### src/rtl/siso_arb_pkg.sv
// Purpose : shared types and width helpers for the serial channel arbiter.
// Latency : n/a (package only).
// Backpressure: n/a.
// Contents: FSM state encoding, clog2, counter-width helpers.
package siso_arb_pkg;

  typedef enum logic [1:0] {
    ST_IDLE   = 2'd0,
    ST_SHIFT  = 2'd1,
    ST_PARITY = 2'd2,
    ST_GAP    = 2'd3
  } state_e;

  function automatic int clog2(input int n);
    int r;
    r = 0;
    for (int i = 0; i < 32; i++) begin
      if ((1 << r) < n) r = r + 1;
    end
    return r;
  endfunction

  // Width of a counter that runs 0..n-1; never narrower than one bit so that
  // degenerate configurations (n = 0 or 1) still elaborate.
  function automatic int cnt_w(input int n);
    return (n <= 2) ? 1 : clog2(n);
  endfunction

endpackage

### src/rtl/siso_shift_core.sv
// Purpose : N-bit parallel-load, left-shift register; MSB drives the serial line.
// Latency : word visible on msb the cycle after load.
// Backpressure: none; load/shift_en are sampled every cycle, load has priority.
// Ports   : clk, rst_n (async active-low), load, shift_en, word[N-1:0] in; msb out.
module siso_shift_core #(
  parameter int N = 4
) (
  input  logic         clk,
  input  logic         rst_n,
  input  logic         load,
  input  logic         shift_en,
  input  logic [N-1:0] word,
  output logic         msb
);

  logic [N-1:0] sr_q;
  logic [N-1:0] sr_d;

  always_comb begin
    sr_d = sr_q;
    if (load) begin
      sr_d = word;
    end else if (shift_en) begin
      // Zero fill: after N shifts the register is clear again.
      sr_d = {sr_q[N-2:0], 1'b0};
    end
  end

  always_ff @(posedge clk or negedge rst_n) begin
    if (!rst_n) begin
      sr_q <= '0;
    end else begin
      sr_q <= sr_d;
    end
  end

  assign msb = sr_q[N-1];

endmodule

### src/rtl/siso_channel_arbiter.sv
// Purpose : round-robin share of one serial channel among NREQ word requesters; MSB-first framed bursts.
// Latency : first frame bit one cycle after the valid/ready handshake; frame = N bits (+1 parity).
// Backpressure: req_ready only in IDLE, one-hot to the round-robin winner; held-off requesters keep valid.
// Ports   : clk, rst_n, req_valid[NREQ], req_data[NREQ*N] in;
//           req_ready[NREQ], serial_out, frame, busy, grant_id out.
// Option  : SISO_ARB_PARITY_EN adds an even-parity bit after the data bits.
module siso_channel_arbiter
  import siso_arb_pkg::*;
#(
  parameter int N          = 4,
  parameter int NREQ       = 2,
  parameter int GAP_CYCLES = 1
) (
  input  logic                   clk,
  input  logic                   rst_n,
  input  logic [NREQ-1:0]        req_valid,
  input  logic [NREQ*N-1:0]      req_data,
  output logic [NREQ-1:0]        req_ready,
  output logic                   serial_out,
  output logic                   frame,
  output logic                   busy,
  output logic [clog2(NREQ)-1:0] grant_id
);

  localparam int PTR_W    = clog2(NREQ);
  localparam int BIT_W    = clog2(N);
  localparam int GAP_W    = cnt_w(GAP_CYCLES);
  localparam int GAP_LAST = (GAP_CYCLES > 0) ? GAP_CYCLES - 1 : 0;

  state_e             state_q, state_d;
  logic [PTR_W-1:0]   ptr_q, ptr_d;
  logic [PTR_W-1:0]   grant_q, grant_d;
  logic [BIT_W-1:0]   bit_cnt_q, bit_cnt_d;
  logic [GAP_W-1:0]   gap_cnt_q, gap_cnt_d;

  logic [PTR_W-1:0]   winner;
  logic [PTR_W-1:0]   cand;
  logic               any_vld;
  logic [N-1:0]       sel_word;
  logic               hs;
  logic               load;
  logic               shift_en;
  logic               msb;

  // Round-robin search starting at ptr_q, wrapping at NREQ.
  always_comb begin
    winner  = '0;
    cand    = '0;
    any_vld = 1'b0;
    for (int off = 0; off < NREQ; off++) begin
      cand = PTR_W'((int'(ptr_q) + off) % NREQ);
      if (!any_vld && req_valid[cand]) begin
        any_vld = 1'b1;
        winner  = cand;
      end
    end
  end

  assign sel_word = req_data[int'(winner)*N +: N];

  // rst_n gating keeps ready low while reset is held, even though the
  // registered state already reads IDLE.
  assign req_ready = (rst_n && state_q == ST_IDLE && any_vld) ? (NREQ'(1) << winner) : '0;
  assign hs        = |req_ready;

  always_comb begin
    state_d   = state_q;
    ptr_d     = ptr_q;
    grant_d   = grant_q;
    bit_cnt_d = bit_cnt_q;
    gap_cnt_d = gap_cnt_q;
    load      = 1'b0;
    shift_en  = 1'b0;
    case (state_q)
      ST_IDLE: begin
        if (hs) begin
          load      = 1'b1;
          grant_d   = winner;
          ptr_d     = (winner == PTR_W'(NREQ - 1)) ? '0 : winner + 1'b1;
          bit_cnt_d = '0;
          state_d   = ST_SHIFT;
        end
      end
      ST_SHIFT: begin
        shift_en = 1'b1;
        if (bit_cnt_q == BIT_W'(N - 1)) begin
          bit_cnt_d = '0;
`ifdef SISO_ARB_PARITY_EN
          state_d   = ST_PARITY;
`else
          state_d   = (GAP_CYCLES > 0) ? ST_GAP : ST_IDLE;
`endif
        end else begin
          bit_cnt_d = bit_cnt_q + 1'b1;
        end
      end
      ST_PARITY: begin
        state_d = (GAP_CYCLES > 0) ? ST_GAP : ST_IDLE;
      end
      ST_GAP: begin
        if (gap_cnt_q == GAP_W'(GAP_LAST)) begin
          gap_cnt_d = '0;
          state_d   = ST_IDLE;
        end else begin
          gap_cnt_d = gap_cnt_q + 1'b1;
        end
      end
      default: state_d = ST_IDLE;
    endcase
  end

  always_ff @(posedge clk or negedge rst_n) begin
    if (!rst_n) begin
      state_q   <= ST_IDLE;
      ptr_q     <= '0;
      grant_q   <= '0;
      bit_cnt_q <= '0;
      gap_cnt_q <= '0;
    end else begin
      state_q   <= state_d;
      ptr_q     <= ptr_d;
      grant_q   <= grant_d;
      bit_cnt_q <= bit_cnt_d;
      gap_cnt_q <= gap_cnt_d;
    end
  end

  siso_shift_core #(.N(N)) u_shift (
    .clk      (clk),
    .rst_n    (rst_n),
    .load     (load),
    .shift_en (shift_en),
    .word     (sel_word),
    .msb      (msb)
  );

`ifdef SISO_ARB_PARITY_EN
  logic par_q;
  always_ff @(posedge clk or negedge rst_n) begin
    if (!rst_n) begin
      par_q <= 1'b0;
    end else if (hs) begin
      par_q <= ^sel_word;
    end
  end
  assign serial_out = (state_q == ST_SHIFT) ? msb : ((state_q == ST_PARITY) ? par_q : 1'b0);
`else
  assign serial_out = (state_q == ST_SHIFT) ? msb : 1'b0;
`endif

  assign frame    = (state_q == ST_SHIFT) || (state_q == ST_PARITY);
  assign busy     = (state_q != ST_IDLE);
  assign grant_id = grant_q;

endmodule
### config.mk
export PLATFORM = ihp-sg13g2
export DESIGN_NAME = siso_channel_arbiter
export DESIGN_NICKNAME = d
export VERILOG_FILES = /design/src/rtl/siso_arb_pkg.sv /design/src/rtl/siso_shift_core.sv /design/src/rtl/siso_channel_arbiter.sv
export SDC_FILE = /design/constraint.sdc
export NUM_CORES = 1
export LEC_CHECK = 0
export BUFFER_PORTS_ARGS = -buffer_cell sg13g2_buf_2
export CAP_MARGIN = 20
export CORE_AREA = 20 20 83 86
export CTS_BUF_LIST = sg13g2_buf_16
export DETAILED_ROUTE_END_ITERATION = 16
export DIE_AREA = 0 0 103 106
export GPL_TIMING_DRIVEN = 0
export PLACE_DENSITY = 0.5
export RECOVER_POWER = 100
export SYNTH_ARGS = -nofsm -noshare
export SYNTH_HDL_FRONTEND = slang
export SYNTH_SLANG_ARGS = --single-unit
### constraint.sdc
create_clock -name clk -period 0.83 [get_ports clk]
set_input_delay 0.249 -clock clk [delete_from_list [all_inputs] [get_ports clk]]
set_output_delay 0.249 -clock clk [all_outputs]
set_load 0.05 [all_outputs]
# == After elaboration in Yosys (flattened, before gate mapping) ==
# Cells that the tools add are included.
# word_totals
ff_bits,11
inputBits,12
out_inout_bits,6
wordCells,58
# op_classes
addsub,4
magnitude_cmp,2
eq_ne,7
shift,2
muxes,24
reduce_logical,13
# op_table
operator,n
two-way mux 1 bit,14
two-way mux 2 bit,6
two-way mux 4 bit,2
case mux 2 bit (4 select lines),1
variable part select 8 x 4 -> 4 bit,1
"equality test 2 bit, second input constant",3
"!= test 2 bit, second input constant",3
nonzero test 2 bit,3
"less-than comparator 1 x 2 -> 1 bit, second input constant",2
case mux 2 bit (2 select lines),1
AND reduction 2 bit,2
"adder 1 bit, second input constant",3
logical AND 1 bit,3
AND reduction 3 bit,1
"adder 2 x 1 -> 2 bit, second input constant",1
"equality test 2 x 1 -> 1 bit, second input constant",1
logical NOT 2 bit,1
OR reduction 2 bit,1
"<< shifter 1 x 1 -> 2 bit, first input constant",1
logical NOT 1 bit,1
logical OR 1 bit,1

# == Depth between registers and ports, before layout ==
# logic_depth
depth_word,12
depth_mapped,4
ltp_nobuf,4

# == By module ==
# Synthesis repeated with hierarchy kept, for this count alone.
# unflattened
hier_cells,53
area_unflattened_um2,974.3
# modules_own_cells
mod,n_inst,cells_each,area_per_inst_um2,seq_area_each_um2
siso_channel_arbiter,1,40,644.1,293.9
siso_shift_core,1,13,330.2,196.0

# == Worst setup path after synthesis ==
# Ideal clock, no wire load.
# synth_path
path_type,input to register
startpoint,input req_valid[1]
endpoint,register u_shift.sr_q[0]
setup_ns,0.130
t_arrival_ns,0.973
required_ns,0.700
setup_slack_ns,-0.273
path_stages,4
n_path_buf,0
cell_sequence,and2_1 > nor4_2 > a22oi_1 > o21ai_1
# synth_via
elab_chain_cells,12
word_cells_on_any_way,19
classes_between,shift: 2; mux: 12; reduce/logical: 5
# synth_rtl
item,line_no,source
"start, declared",siso_channel_arbiter.sv:16,"input logic [NREQ-1:0] req_valid,"
two-way mux 1 bit (implied by the code) (2 in a row),siso_channel_arbiter.sv:52,if (!any_vld && req_valid[cand]) begin
two-way mux 1 bit,siso_channel_arbiter.sv:52,
logical NOT 1 bit,siso_channel_arbiter.sv:52,
logical AND 1 bit,siso_channel_arbiter.sv:52,
two-way mux 1 bit,siso_channel_arbiter.sv:52,
<< shifter 1 x 1 -> 2 bit / logical AND 1 bit (equally long branches),siso_channel_arbiter.sv:63,assign req_ready = (rst_n && state_q == ST_IDLE && any_vld) ? (NREQ'(1) << winner) : '0;
two-way mux 2 bit *,siso_channel_arbiter.sv:63,
net req_ready[0],siso_channel_arbiter.sv:18,"output logic [NREQ-1:0] req_ready,"
OR reduction 2 bit *,siso_channel_arbiter.sv:64,assign hs = |req_ready;
two-way mux 1 bit *,siso_channel_arbiter.sv:76,if (hs) begin
two-way mux 1 bit *,siso_channel_arbiter.sv:74,case (state_q)
two-way mux 4 bit / nonzero test 2 bit (equally long branches),-,
"end signal, assigned",siso_shift_core.sv:33,sr_q <= sr_d;
"end, declared",siso_shift_core.sv:16,logic [N-1:0] sr_q;
# The timed path passes the listed nets; every way through them passes the cells marked *. The select of a mux whose other input is x is not followed.
# A chain may end at the register's enable or synchronous reset.

# == Final worst setup path ==
# layout_path
startpoint,register state_q[0]
endpoint,output req_ready[1]
# layout_via
elab_chain_cells,4
# layout_rtl
item,line_no,source
"start, declared",siso_channel_arbiter.sv:30,"state_e state_q, state_d;"
"start signal, assigned",siso_channel_arbiter.sv:120,state_q <= state_d;
logical NOT 2 bit,siso_channel_arbiter.sv:63,
logical AND 1 bit (2 in a row),siso_channel_arbiter.sv:63,
two-way mux 2 bit,siso_channel_arbiter.sv:63,
"end, declared",siso_channel_arbiter.sv:18,
# No other way between the ends.

==> metrics <==
status=complete, but fails checks; failing checks=negative setup slack; vias in the first global route=550; Slew @ Worst Pin=0.216 ns; H-Tree Depth=1; post-synth top area share=0.492; Metal2 Use GR=0.0874; # DRC=0; port buffer count=17; area delta synth->final=67.4%; CTS Sinks=10; layout cell share with drive strength beyond 1=0.370; Cell Count, Final, Fillers Out=108; critical path launch point type=flop; first-pass GRT wire length=3610 um; core area=3770 sq um; WP data arrival=0.78 ns; area of the multi-input gates=497 sq um; Final Hold Vio Count=0; Critical R2R Launch=state_q[0]; Mapped Nets=76; Synth Cell Area=996 sq um; maximum VDD drop=10.5 mV; setup ws final=-0.200 ns; clock buffer depth=2; Die W=103 um; # IOs=18; gp weighted congestion=0.486; maximum achievable frequency=970 MHz; Crit Path Max Fanout=3; Critical path origin=state_q[0]; WL Metal4=0 um; Hold-fix buffers, CTS=0; skew final=0.000556 ns; final count of pins violating max slew=0; post-route ant nets=0; max-fanout violation count=0; Nets=121; placed cell count=84; drt initial violations=42; later-pin clock latency in the skew report=0.12 ns; drt first pass iters=2; Syn. warnings=1; P per Cell Area=1830 nW/um^2; Initial Utilization=0.264; die area=10900 sq um; Min-Delay Startpoint=grant_id; clock network power share=0.225; Fill cells=238; top post-synthesis cells by area=dfrbpq_1 (49%), a21oi_1 (9.1%), nor2_1 (7.3%), mux2_1 (5.5%), o21ai_1 (5.5%); Final min period=1.03 ns; register area share after synthesis=0.492; Sequential Power Share=0.342; P_int=2.16 mW; WL final=2360 um; Rel. slew slack=0.914; Comb pwr share=0.433; Psw=0.890 mW; Routed wire per std cell=21.9 um; largest net degree at the start of global routing=7; Max Cap Violations=0; sw frac=0.292; critical path required time=0.58 ns; vias per inst=4.93; wl on Metal2=1520 um; Final setup viols=13; CTS tree=done; cell count after synthesis=64; GRT overflow=0; Leak=145 nW; area leader, netlist=dfrbpq_1; Metal4 Track Usage GR=0; antenna diode count=0; synthesized area per cell=15.6 sq um; RSZ-0062 raised after global routing=yes; total CTS buffers=3; CP Capture Type=output pin; CTS clk-pin slew, worst paths=0.02 ns; Metal3 wire length=840 um; FF+latch area=494 sq um; Hold Path Class=flop to flop; final period utilization=1.24; synthesized flop and latch total=10; DP HPWL=1680 um; worst setup path class=flop to output pin; Vias=532; GRT Total Usage=0.0315; Root Driver=buf_16; Metal3 Use GR=0.0451; initial antenna violation count=0; tap cells=0; grt peak-use layer=Metal2; final core utilization=0.442; die height=106 um; row cnt=16; Cell variety after synth=17
flip-flops by register name (all words and copies together) (netlist names):
name          flops
u_shift.sr_q      4
grant_id          1
state_q           2
ptr_q             1
bit_cnt_q         2
metal layers:
layer / share of wire / vias up
Metal1: - / 312
Metal2: 0.64 / 220
Metal3: 0.36 / 0
Metal4: 0 / 0
Metal5: 0 / -
final timing paths:
| kind | to | slack, ns | cells after the start |
|---|---|---|---|
| min reg2reg | grant_id | 0.29 | 2 |
| min | grant_id | 0.29 | 2 |
| max in group asynchronous | ptr_q | 0.19 | 3 |
| max reg2reg | u_shift.sr_q[2] | -0.09 | 6 |
| min in group asynchronous | u_shift.sr_q[3] | 0.44 | 2 |
| max | req_ready[1] | -0.20 | 3 |
cells in the mapped netlist, drive strengths merged:
cell type,n
dfrbpq,10
buf,1
and2,1
mux2,3
a21oi,11
nor3,3
nor2,10
o21ai,6
inv,7
a22oi,1
nor4,2
nand2b,3
nor2b,2
nand2,3
or2,1
through the flow:
stage | hold slack [ns] | TNS (ns) | area (sq um) | setup slack (ns) | total power [mW]
final | 0.293 | -1.22 | 1670 | -0.200 | 3.05
after global placement | 0.294 | -2.88 | 1160 | -0.379 | 1.91
after floorplan | 0.274 | -0.955 | 1010 | -0.272 | 1.70
after CTS | 0.291 | -1.49 | 1650 | -0.221 | 3.03
after detailed placement | 0.294 | -4.68 | 1190 | -0.504 | 1.94
after global routing | 0.307 | -2.03 | 1670 | -0.274 | 3.21
power by group through the flow:
stage                     registers [mW]  clock network [mW]  logic (mW)
after floorplan                     1.06                   0       0.637
after global placement              1.05                   0       0.868
after detailed placement            1.05                   0       0.885
after CTS                           1.05               0.694        1.28
after global routing                1.06               0.714        1.44
final                               1.04               0.686        1.32
area by class of cell:
type                       instances  share of cell area
multi-input combinational         46               0.298
sequential                        10               0.296
timing repair buffer              40               0.283
clock buffer                       3              0.0816
inverter                           7              0.0239
buffer                             1              0.0141
clock inverter                     1             0.00326
layout by cell type (no fill, tap or decap), types with 2 or more instances in the layout:
master	synthesis	final
o21ai_1	6	6
buf_2	1	10
buf_8	0	11
dfrbpq_1	10	8
nand2_1	3	2
nor2_2	0	5
nor3_2	0	2
buf_16	0	3
a21oi_1	10	10
buf_1	0	20
inv_1	7	7
mux2_1	3	3
nor2b_1	2	2
nor4_2	2	2
dfrbpq_2	0	2
nand2b_1	2	2
nor2_1	10	5
critical path: stages, from the launching register on:
cell and delay [ns]:
dfrbpq_2 0.18, nand2b_2 0.13, nor4_2 0.21, buf_8 0.14
cell families (layout without fill, tap and decap cells):
kind of cell / Yosys count / in the layout / share of synthesized area
buffers and inverters: 8 / 52 / 0.0474
DFF: 10 / 10 / 0.492
AOI/OAI and AO/OA: 18 / 18 / 0.171
muxes: 3 / 3 / 0.0546
and+or+nand+nor: 25 / 25 / 0.235
timing repair:
item	4_1_cts	5_1_grt
endpoints found under the setup margin	15	14
cloned	0	0
pin swaps	7	13
resized for setup	30	8
setup buffers	16	7
(Power assumes the default switching activity.)
